<file path="src/rtl/frame_update_sequencer.sv">
// Runs the once-per-frame paddle/ball/collide/score update chain inside vertical blanking.
// Optional per-step watchdog is built when STEP_TIMEOUT_EN is defined.
module frame_update_sequencer #(
  parameter int TRIG_ROW     = 511,
  parameter int DEADLINE_ROW = 30,
  parameter int STEP_TIMEOUT = 4095,
  parameter int FCNT_W       = 16
) (
  input  logic              CLOCK_50,
  input  logic              reset,
  input  logic [8:0]        row,
  input  logic              enable,
  input  logic              clr_status,
  input  logic [3:0]        done,
  output logic [3:0]        start,
  output logic              busy,
  output logic              frame_done,
  output logic              abort,
  output logic              overrun,
  output logic              timeout,
  output logic [FCNT_W-1:0] frame_count
);

  typedef enum logic {IDLE = 1'b0, WAIT = 1'b1} state_t;

  state_t            state_q, state_d;
  logic [1:0]        step_q, step_d;
  logic [3:0]        start_q, start_d;
  logic              busy_q, busy_d;
  logic              fdone_q, fdone_d;
  logic              abort_q, abort_d;
  logic              ovr_q, ovr_d;
  logic [FCNT_W-1:0] fcnt_q, fcnt_d;
  logic              trig_prev_q, dl_prev_q;
  logic              trig_hit_s, dl_hit_s, trig_s, dl_s;
  logic              done_hit_s, wd_hit_s, ovr_set_s;

  assign trig_hit_s = (row == 9'(TRIG_ROW));
  assign dl_hit_s   = (row == 9'(DEADLINE_ROW));
  assign trig_s     = trig_hit_s & ~trig_prev_q;
  assign dl_s       = dl_hit_s & ~dl_prev_q;
  // done is ignored while the matching start pulse is still high.
  assign done_hit_s = (state_q == WAIT) & done[step_q] & ~start_q[step_q];

`ifdef STEP_TIMEOUT_EN
  localparam int CW = $clog2(STEP_TIMEOUT + 1);
  logic [CW-1:0] cnt_q, cnt_d;
  logic          to_q, to_d, to_set_s;

  assign wd_hit_s = (state_q == WAIT) & (cnt_q == CW'(STEP_TIMEOUT)) & ~done_hit_s;
  // A forced advance that loses to a deadline abort is not reported as a timeout.
  assign to_set_s = wd_hit_s & ~(dl_s & (step_q != 2'd3));

  // Watchdog counter and sticky timeout next-state.
  always_comb begin
    cnt_d = cnt_q;
    if (|start_d) begin
      cnt_d = '0;
    end else if (state_q == WAIT) begin
      cnt_d = cnt_q + CW'(1);
    end else begin
      cnt_d = '0;
    end
    to_d = to_set_s ? 1'b1 : (clr_status ? 1'b0 : to_q);
  end

  // Watchdog registers.
  always_ff @(posedge CLOCK_50 or posedge reset) begin
    if (reset) begin
      cnt_q <= '0;
      to_q  <= 1'b0;
    end else begin
      cnt_q <= cnt_d;
      to_q  <= to_d;
    end
  end

  assign timeout = to_q;
`else
  logic [31:0] unused_cfg_s;
  assign unused_cfg_s = 32'(STEP_TIMEOUT);
  assign wd_hit_s     = 1'b0;
  assign timeout      = 1'b0;
`endif

  // Sequencer next-state and pulse generation; completion of step 3 beats the deadline.
  always_comb begin
    state_d   = state_q;
    step_d    = step_q;
    start_d   = 4'b0000;
    fdone_d   = 1'b0;
    abort_d   = 1'b0;
    fcnt_d    = fcnt_q;
    ovr_set_s = 1'b0;
    case (state_q)
      IDLE: begin
        if (trig_s && enable) begin
          state_d = WAIT;
          step_d  = 2'd0;
          start_d = 4'b0001;
        end else begin
          state_d = IDLE;
        end
      end
      WAIT: begin
        ovr_set_s = trig_s;
        if ((done_hit_s || wd_hit_s) && (step_q == 2'd3)) begin
          state_d = IDLE;
          step_d  = 2'd0;
          fdone_d = 1'b1;
          fcnt_d  = fcnt_q + FCNT_W'(1);
        end else if (dl_s) begin
          state_d   = IDLE;
          step_d    = 2'd0;
          abort_d   = 1'b1;
          ovr_set_s = 1'b1;
        end else if (done_hit_s || wd_hit_s) begin
          step_d  = step_q + 2'd1;
          start_d = 4'b0001 << (step_q + 2'd1);
        end else begin
          state_d = WAIT;
        end
      end
      default: begin
        state_d = IDLE;
        step_d  = 2'd0;
      end
    endcase
    busy_d = (state_d == WAIT);
    ovr_d  = ovr_set_s ? 1'b1 : (clr_status ? 1'b0 : ovr_q);
  end

  // State, pulse and status registers; edge detectors reset high to suppress a trigger out of reset.
  always_ff @(posedge CLOCK_50 or posedge reset) begin
    if (reset) begin
      state_q     <= IDLE;
      step_q      <= 2'd0;
      start_q     <= 4'b0000;
      busy_q      <= 1'b0;
      fdone_q     <= 1'b0;
      abort_q     <= 1'b0;
      ovr_q       <= 1'b0;
      fcnt_q      <= '0;
      trig_prev_q <= 1'b1;
      dl_prev_q   <= 1'b1;
    end else begin
      state_q     <= state_d;
      step_q      <= step_d;
      start_q     <= start_d;
      busy_q      <= busy_d;
      fdone_q     <= fdone_d;
      abort_q     <= abort_d;
      ovr_q       <= ovr_d;
      fcnt_q      <= fcnt_d;
      trig_prev_q <= trig_hit_s;
      dl_prev_q   <= dl_hit_s;
    end
  end

  assign start       = start_q;
  assign busy        = busy_q;
  assign frame_done  = fdone_q;
  assign abort       = abort_q;
  assign overrun     = ovr_q;
  assign frame_count = fcnt_q;

endmodule

</file>
<file path="config.mk">
export PLATFORM = ihp-sg13g2
export DESIGN_NAME = frame_update_sequencer
export DESIGN_NICKNAME = d
export VERILOG_FILES = /design/src/rtl/frame_update_sequencer.sv
export SDC_FILE = /design/constraint.sdc
export NUM_CORES = 1
export LEC_CHECK = 0
export ABC_AREA = 1
export ABC_CLOCK_PERIOD_IN_PS = 2100
export BUFFER_PORTS_ARGS = -buffer_cell sg13g2_buf_2
export CORE_ASPECT_RATIO = 1.75
export CORE_MARGIN = 30
export CORE_UTILIZATION = 26
export CTS_CLUSTER_SIZE = 4
export DETAILED_ROUTE_END_ITERATION = 8
export GPL_TIMING_DRIVEN = 0
export SYNTH_ARGS = -nofsm -noshare
export SYNTH_HDL_FRONTEND = slang
export SYNTH_SLANG_ARGS = --single-unit
</file>
<file path="constraint.sdc">
create_clock -name CLOCK_50 -period 2.1 [get_ports CLOCK_50]
set_input_delay 0.21 -clock CLOCK_50 [delete_from_list [all_inputs] [get_ports CLOCK_50]]
set_output_delay 0.21 -clock CLOCK_50 [all_outputs]
set_load 0.05 [all_outputs]
</file>
==> results of run 1 <==
metrics by stage:
| stage | cells | area, um^2 | hold slack, ns | power (mW) | utilization |
|---|---|---|---|---|---|
| floorplan | 133 | 2339 | 0.2861 | 1.056 | - |
| global placement | 173 | 2702 | 0.2793 | 1.140 | 0.3049 |
| detailed placement | 177 | 2731 | 0.2883 | 1.146 | 0.3081 |
| CTS | 182 | 2803 | 0.1934 | 1.342 | 0.3163 |
| global route | 182 | 2803 | 0.1865 | 1.386 | 0.3163 |
| finish | 182 | 2803 | 0.1975 | 1.329 | 0.3163 |
layer usage:
| layer | up-vias | part of all wire | track usage |
|---|---|---|---|
| Metal5 | - | 0 | 0 |
| Metal4 | 0 | 0 | 0 |
| Metal3 | 0 | 0.33 | 0.03194 |
| Metal2 | 380 | 0.67 | 0.08735 |
| Metal1 | 541 | - | - |
worst min-delay path by stage:
stage / startpoint / end / slack [ns] / cells past startpoint
floorplan: trig_prev_q / start[0] / 0.29 / 2
global placement: frame_count[5] / frame_count[5] / 0.28 / 1
detailed placement: frame_count[5] / frame_count[5] / 0.29 / 1
CTS: enable / start[0] / 0.19 / 3
global route: enable / start[0] / 0.19 / 3
finish: enable / start[0] / 0.20 / 3
final cells by class:
class                      count  area (um^2)
buffer                         1        7.258
clock buffer                   5        72.58
fill                         601         6058
inverter                      21        127.0
multi-input combinational     82        825.6
sequential                    28         1372
tie                            1        7.258
timing repair buffer          44        391.9
power breakdown:
group,internal (mW),switching [mW],total (mW)
clock network,0.0882,0.107,0.195
logic,0.0967,0.186,0.283
registers,0.798,0.0524,0.850
total,0.983,0.345,1.33
cells by family (layout without fill, tap and decap cells):
family	after synthesis	count (layout)	share of synthesized area
buf+inv	22	71	0.05741
xor+xnor	12	12	0.07448
flops	28	28	0.5865
simple gates	61	61	0.2420
compound gates	9	9	0.03646
other cells	1	1	0.003103
cell usage after synthesis (3+ instances only):
master / count
nor3_2: 3
nand2b_1: 3
dfrbpq_1: 28
inv_2: 4
nor2b_1: 9
inv_1: 16
nor3_1: 7
o21ai_1: 4
nor2_1: 6
nand4_1: 3
nand3_1: 7
xor2_1: 4
nand2_2: 3
a21oi_1: 4
nand2_1: 13
xnor2_1: 8
nor2_2: 4
state kept, by name (all words and copies together) (netlist names):
name	cells
frame_count	16
start	4
step_q	2
busy	1
overrun	1
abort	1
dl_prev_q	1
frame_done	1
trig_prev_q	1
critical path, delay by kind of cell, from the launching register on:
| kind | cells | cell delay (ns) |
|---|---|---|
| AND/OR/NAND/NOR | 9 | 1.17 |
| flip-flops | 1 | 0.25 |
==> results.py, run 1 <==
metrics = {
    "place": {
        "routabilityCongestion": 0.4815,
        "pre_cts_ws_ns": 0.5645,
        "port_buffers": 40,
        "post-dp-hpwl_mm": 4.007,
    },
    "global_routing": {
        "grt_usage": 0.02800,
        "antenna_found_initial": 0,
        "overflow": 0,
        "grt_pass1_vias": 958,
        "grt_max_degree": 9,
        "grt_pass1_wl_mm": 7.077,
    },
    "floorplanning": {
        "pin_count": 42,
        "die_area_um2": 24420,
        "rows": 33,
        "die_h_um": 185.5,
        "core_area_um2": 8862,
        "initial_core_util": 0.2639,
        "fp.dieW_um": 131.7,
        "n_tap_cell": 0,
    },
    "worst_setup_path": {
        "timing.rr.end": "frame_count[15]",
        "cpPeakStageDelay_ns": 0.29,
        "critical_path.startpoint": "step_q[0]",
        "timing.rr.start": "step_q[0]",
        "setup.worst_path.end_class": "flip-flop",
        "rr_worst_depth": 9,
        "critPathCapture": "frame_count[15]",
        "path_cells": "nor2_2, nand2_1, nand3_1, nor3_2, nand3_1, nor3_2, nand3_1, nand2_1, nand2_1",
        "path_class": "reg2reg",
        "crit_arrival_ns": 1.60,
        "path_max_fanout": 7,
        "worstPathRequired_ns": 2.18,
        "critPathSlowestCell": "nand3_1",
        "r2r_slack_ns": 0.58,
        "cp-start-kind": "flip-flop",
    },
    "sta": {
        "final-setup-viol-count": 0,
        "hold_viol": 0,
        "finalCritPeriodShare": 0.7249,
        "rsz0062_at_grt": "no",
        "relSlewSlack": 0.8761,
        "final_max_slew_viol_count": 0,
        "setup-tns-final_ns": 0,
        "fmax_mhz": 656.9,
        "fanout_violations": 0,
        "worst_slack_ns": 0.5776,
        "worstMarginPinSlew_ns": 0.3107,
        "fin_skew_ns": 0.003368,
        "min_period_ns": 1.522,
    },
    "cts": {
        "clock-sinks": 28,
        "numCtsBuffers": 5,
        "clkSlewWorstSetupHoldPaths_ns": 0.05,
        "holdBufCountCts": 0,
        "tritoncts": "built",
        "cts_resized": 0,
        "cts_setup_buffers": 0,
        "cts_buffer_depth": 2,
        "clock_latency_ns": 0.19,
        "htreeDepth": 2,
        "root_buffer": "buf_4",
    },
    "power_and_ir_drop": {
        "p_leak_nw": 388.9,
        "power_density_nw_per_um2": 473.9,
        "max-vdd-ir-drop_mv": 1.600,
    },
    "status": {
        "status": "finished clean",
    },
    "synthesis": {
        "synth_top_area_frac": 0.5865,
        "synth.area.top_cells": "dfrbpq_1, xnor2_1, nand2_1",
        "synth_ff_type": "dfrbpq_1",
        "synth_fp_nets": 150,
        "ys_seq_elements": 28,
        "syn_area_um2": 2339,
        "avgSynthCellArea_um2": 17.58,
        "yosysWarnings": 1,
        "synth_top_area_cell": "dfrbpq_1",
        "yosys.cell_types.count": 24,
        "netlist_instances": 133,
        "ys_seq_area_frac": 0.5865,
    },
    "detailed_routing": {
        "wl_metal2_mm": 3.208,
        "via_per_inst": 5.060,
        "dr.pass1.iters": 4,
        "wl_per_cell_um": 26.25,
        "postRouteAntennaNets": 0,
        "drt_iter0_markers": 34,
        "wl_mm": 4.778,
        "wl_metal3_mm": 1.569,
        "drc": 0,
        "metal4_length_um": 0,
        "via_count": 921,
    },
    "cells_and_area": {
        "mostFrequentLayoutCell": "buf_2",
        "drive_gt1_frac": 0.3297,
        "mostFrequentLayoutCells": "buf_2, dfrbpq_1, inv_1",
        "fin_nets": 201,
        "diodes": 0,
        "syn_to_final_growth_pct": 19.86,
    },
    "min_path": {
        "hp-class": "in2reg",
    },
    "flow_run": {
        "drv_cap": 0,
    },
}
No activity file was read; power rests on OpenSTA's default activity.
==> run 2: changes to the inputs <==
--- a/config.mk
+++ b/config.mk
@@ -6,7 +6,7 @@
 export NUM_CORES = 1
 export LEC_CHECK = 0
 export ABC_AREA = 1
-export ABC_CLOCK_PERIOD_IN_PS = 2100
+export ABC_CLOCK_PERIOD_IN_PS = 1600
 export BUFFER_PORTS_ARGS = -buffer_cell sg13g2_buf_2
 export CORE_ASPECT_RATIO = 1.75
 export CORE_MARGIN = 30
==> constraint.sdc (replaced) <==
create_clock -name CLOCK_50 -period 1.6 [get_ports CLOCK_50]
set_input_delay 0.16 -clock CLOCK_50 [delete_from_list [all_inputs] [get_ports CLOCK_50]]
set_output_delay 0.16 -clock CLOCK_50 [all_outputs]
set_load 0.05 [all_outputs]
==> run 2 against run 1 <==
Clock power rose by 31%. Sequential power increased by 32%. Sequential share of layout area is 0.66 points lower. Worst setup slack got worse by 0.37 ns. Critical endpoint unchanged. Largest power group unchanged.
==> results.py, run 2 (synthesis gave the netlist of run 1 again) <==
metrics = {
    "status": {
        "status": "finished clean",
    },
    "detailed_routing": {
        "wl_mm": 4.841,
        "drt_iter0_markers": 31,
        "wl_per_cell_um": 25.89,
        "drc": 0,
        "via_per_inst": 5.080,
        "dr.pass1.iters": 4,
        "postRouteAntennaNets": 0,
        "via_count": 950,
    },
    "cells_and_area": {
        "fin_nets": 206,
        "syn_to_final_growth_pct": 21.49,
        "final_cell_area_um2": 2841,
        "drive_gt1_frac": 0.3262,
        "mostFrequentLayoutCell": "buf_2",
        "n_fill_cell": 604,
        "diodes": 0,
        "layoutNonFillerInstCount": 187,
        "largest_reg_flops": 16,
        "mostFrequentLayoutCells": "buf_2, dfrbpq_1, inv_1",
    },
    "cts": {
        "clkSlewWorstSetupHoldPaths_ns": 0.05,
        "tritoncts": "built",
        "numCtsBuffers": 5,
        "htreeDepth": 2,
        "cts_buffer_depth": 2,
        "clock-sinks": 28,
        "root_buffer": "buf_4",
        "clock_latency_ns": 0.19,
        "holdBufCountCts": 0,
    },
    "floorplanning": {
        "pin_count": 42,
        "n_tap_cell": 0,
        "die_area_um2": 24420,
        "die_h_um": 185.5,
        "rows": 33,
        "initial_core_util": 0.2639,
        "fp.dieW_um": 131.7,
        "core_area_um2": 8862,
    },
    "worst_setup_path": {
        "cp.depth": 10,
        "setup.worst_path.end_class": "flip-flop",
        "critPathSlowestCell": "dfrbpq_1",
        "cpPeakStageDelay_ns": 0.25,
        "path_class": "reg2reg",
        "path_max_fanout": 6,
        "crit_top_cell": "nand2_1",
        "crit_family": "simple AND/OR/NAND/NOR gates",
        "cp-start-kind": "flip-flop",
        "cp_num_buf_inv": 1,
        "worstPathRequired_ns": 1.68,
        "crit_arrival_ns": 1.47,
        "path_cells": "nand2_1, nor2_2, nand4_1, nor3_2, nand3_1, buf_2, nor3_2, nand3_1, nand2_1, nand2_1",
        "rr_worst_depth": 10,
    },
    "sta": {
        "final-setup-viol-count": 0,
        "final_max_slew_viol_count": 0,
        "worstMarginPinSlew_ns": 0.2284,
        "finalCritPeriodShare": 0.8687,
        "fanout_violations": 0,
        "rsz0062_at_grt": "no",
        "min_period_ns": 1.390,
        "relSlewSlack": 0.9089,
        "fmax_mhz": 719.5,
        "hold_viol": 0,
        "fin_skew_ns": 0.002827,
        "setup-tns-final_ns": 0,
    },
    "place": {
        "placed_area_um2": 2731,
        "dpl.cell_count": 177,
        "post-dp-hpwl_mm": 4.007,
        "routabilityCongestion": 0.4815,
        "port_buffers": 40,
    },
    "flow_run": {
        "drv_cap": 0,
    },
    "power_and_ir_drop": {
        "max-vdd-ir-drop_mv": 2.101,
        "power_mw": 1.745,
        "p_leak_nw": 386.0,
        "power_density_nw_per_um2": 614.2,
    },
    "global_routing": {
        "antenna_found_initial": 0,
        "grt_pass1_wl_mm": 7.077,
        "overflow": 0,
        "grt_max_degree": 9,
        "grt_usage": 0.02800,
        "grt_pass1_vias": 958,
    },
    "min_path": {
        "hold_path_depth": 3,
        "hp-class": "in2reg",
    },
}
==> run 2: cell count changes in the layout (fill, tap and decap cells not counted), sizes merged <==
| cell | before | now |
|---|---|---|
| buf | 50 | 55 |
==> run 2: final timing paths <==
check / from / endpoint / slack (ns)
worst min register to register: frame_count[5] / frame_count[5] / 0.30
max in group asynchronous: reset / frame_count[3] / 0.89
worst max register to register: frame_count[1] / frame_count[15] / 0.21
min in group asynchronous: reset / start[2] / 0.42
worst max-delay path: frame_count[1] / frame_count[15] / 0.21
worst min-delay path: enable / start[0] / 0.15
==> run 2: layer usage <==
metal / track usage / vias up / routed length (um)
Metal5: 0 / - / 0
Metal4: 0 / 0 / 23
Metal3: 0.03194 / 4 / 1595
Metal2: 0.08735 / 395 / 3221
Metal1: - / 551 / -
==> run 2: through the flow <==
stage	util	setup WS [ns]	hold WS (ns)
after floorplan	-	0.1871	0.2632
after global placement	0.3049	0.1300	0.2793
final	0.3206	0.2101	0.1473
after global routing	0.3206	0.03702	0.1365
after detailed placement	0.3081	0.08975	0.2883
after CTS	0.3163	0.07466	0.1434
==> run 2: tightest hold or removal path: stages <==
cell and delay (ns):
buf_2 0.06, inv_1 0.03, nor3_1 0.06
==> run 2: report_power, final <==
part           switching [mW]  internal [mW]
Sequential             0.0687           1.05
Combinational           0.245          0.128
Clock                   0.140          0.116
==> run 2: timing repair <==
action / CTS / global route
endpoints found under the setup margin: 0 / 4
gates resized for setup: 0 / 0
setup buffers: 0 / 5
==> run 2: layout make-up <==
| class | instances | area (um^2) | area share |
|---|---|---|---|
| Sequential cell | 28 | 1372 | 0.4828 |
| Inverter | 21 | 127.0 | 0.04470 |
| Multi-Input combinational cell | 82 | 825.6 | 0.2905 |
| Tie cell | 1 | 7.258 | 0.002554 |
| Timing Repair Buffer | 49 | 430.0 | 0.1513 |
| Buffer | 1 | 7.258 | 0.002554 |
| Clock buffer | 5 | 72.58 | 0.02554 |
==> run 3: changes to the inputs <==
--- a/config.mk
+++ b/config.mk
@@ -14,6 +14,7 @@
 export CTS_CLUSTER_SIZE = 4
 export DETAILED_ROUTE_END_ITERATION = 8
 export GPL_TIMING_DRIVEN = 0
+export SETUP_SLACK_MARGIN = 0.5
 export SYNTH_ARGS = -nofsm -noshare
 export SYNTH_HDL_FRONTEND = slang
 export SYNTH_SLANG_ARGS = --single-unit
==> run 3 against run 2 <==
Wire length grew 15%. Clock power grew 12%. Highest routed layer unchanged. Total power grew 11%. Largest power group unchanged. Register-to-register slack gained 0.11 ns. Core utilization grew 4.6 points. Final area grew 14%. Combinational power grew 46%.
==> results.py, run 3 (synthesis gave the netlist of run 1 again) <==
metrics = {
    "status": {
        "status": "finished clean",
    },
    "sta": {
        "fanout_violations": 0,
        "relSlewSlack": 0.8992,
        "final_max_slew_viol_count": 0,
        "fin_skew_ns": 0.001775,
        "setup-tns-final_ns": 0,
        "final-setup-viol-count": 0,
        "min_period_ns": 1.277,
        "finalCritPeriodShare": 0.7979,
        "worst_slack_ns": 0.3233,
        "fmax_mhz": 783.3,
        "worstMarginPinSlew_ns": 0.2527,
        "whs_ns": 0.1418,
        "hold_viol": 0,
        "rsz0062_at_grt": "yes",
    },
    "power_and_ir_drop": {
        "p_leak_nw": 361.7,
        "power_density_nw_per_um2": 595.0,
        "combPwrFrac": 0.280,
        "seqPwrFrac": 0.571,
        "sw_frac_of_total": 0.2683,
        "max-vdd-ir-drop_mv": 2.477,
        "power_mw": 1.936,
        "p_clk_frac": 0.148,
        "p_int_mw": 1.416,
        "power.switching_mw": 0.5194,
    },
    "cells_and_area": {
        "final_cell_area_um2": 3253,
        "largest_reg_flops": 16,
        "mostFrequentLayoutCells": "buf_2, buf_1, dfrbpq_1",
        "fin_nets": 241,
        "syn_to_final_growth_pct": 39.10,
        "final_core_util": 0.3671,
        "n_fill_cell": 598,
        "diodes": 0,
        "layoutNonFillerInstCount": 225,
        "mostFrequentLayoutCell": "buf_2",
        "drive_gt1_frac": 0.4044,
    },
    "cts": {
        "tritoncts": "built",
        "htreeDepth": 2,
        "holdBufCountCts": 0,
        "clkSlewWorstSetupHoldPaths_ns": 0.05,
        "clock_latency_ns": 0.20,
        "clock-sinks": 28,
        "cts_buffer_depth": 2,
        "numCtsBuffers": 5,
        "root_buffer": "buf_4",
    },
    "detailed_routing": {
        "via_count": 1102,
        "drc": 0,
        "dr.pass1.iters": 4,
        "postRouteAntennaNets": 0,
        "drt_iter0_markers": 33,
        "via_per_inst": 4.898,
        "wl_per_cell_um": 24.85,
        "wl_mm": 5.591,
    },
    "floorplanning": {
        "initial_core_util": 0.2639,
        "pin_count": 42,
        "fp.dieW_um": 131.7,
        "die_area_um2": 24420,
        "n_tap_cell": 0,
        "core_area_um2": 8862,
        "die_h_um": 185.5,
        "rows": 33,
    },
    "global_routing": {
        "grt_usage": 0.03212,
        "grt_pass1_vias": 1178,
        "grt_max_degree": 9,
        "antenna_found_initial": 0,
        "overflow": 0,
        "grt_pass1_wl_mm": 8.308,
    },
    "worst_setup_path": {
        "critPathSlowestCell": "dfrbpq_2",
        "crit_family": "buffers and inverters",
        "worstPathRequired_ns": 1.67,
        "cpPeakStageDelay_ns": 0.20,
        "path_max_fanout": 2,
        "cp-start-kind": "flip-flop",
        "crit_top_cell": "buf_1",
        "crit_arrival_ns": 1.35,
        "path_cells": "inv_2, buf_1, buf_2, buf_2, buf_1, buf_1, buf_1, buf_1, buf_1, buf_1, buf_1, buf_1, buf_1, buf_1, o21ai_1",
        "cp_num_buf_inv": 14,
        "setup.worst_path.end_class": "flip-flop",
        "path_class": "reg2reg",
    },
    "place": {
        "placed_area_um2": 2769,
        "dpl.cell_count": 177,
        "pre_cts_ws_ns": 0.02873,
        "post-dp-hpwl_mm": 4.128,
        "routabilityCongestion": 0.4843,
        "port_buffers": 40,
    },
    "min_path": {
        "hp-class": "in2reg",
    },
    "flow_run": {
        "drv_cap": 0,
    },
}
## run 3: cell count changes in the layout (fill, tap and decap cells not counted), moves of 3 or more
cell,previous run,this run
dfrbpq_2,0,11
buf_8,0,3
dfrbpq_1,28,17
nor3_1,7,3
buf_2,41,47
nand2_2,3,6
buf_1,9,38
nor3_2,3,7
nand2_1,13,10
## run 3: layout make-up
class	count	area, um^2	share of cell area
tie	1	7.258	0.002231
buffer	1	7.258	0.002231
sequential	28	1392	0.4278
multi-input combinational	82	878.2	0.2699
timing repair buffer	84	743.9	0.2287
clock buffer	8	94.35	0.02900
inverter	21	130.6	0.04016
## run 3: what timing repair did
item                                    CTS  global route
endpoints found under the setup margin   18            20
gates resized for setup                  13             6
setup buffers                            35             5
pin swaps                                12            10
## run 3: worst paths after layout
check,from,depth (start not counted),endpoint,slack (ns)
setup / recovery,step_q[1],15,step_q[1],0.32
hold / removal,enable,3,start[0],0.14
setup reg to reg,step_q[1],15,step_q[1],0.32
hold reg to reg,frame_count[7],1,frame_count[7],0.30
max in group asynchronous,reset,4,trig_prev_q,0.79
min in group asynchronous,reset,3,frame_count[3],0.41
## run 3: power groups by stage
stage,combinational (mW),clock (mW),sequential [mW]
finish,0.543,0.287,1.11
floorplan,0.161,0,1.24
global placement,0.372,0,1.14
detailed placement,0.379,0,1.14
global route,0.587,0.319,1.11
CTS,0.510,0.299,1.11
## run 3: metal layers
metal,up-vias,global-route usage,wire [um]
Metal5,-,0,0
Metal4,0,0,75
Metal3,17,0.04187,1946
Metal1,632,-,-
Metal2,453,0.09327,3569
## run 3: worst register-to-register path, delay by kind of cell, from the launching register on
family                 cells  stage delay, ns
buffers and inverters     14            0.89
DFF                        1            0.20
AOI/OAI and AO/OA          1            0.07
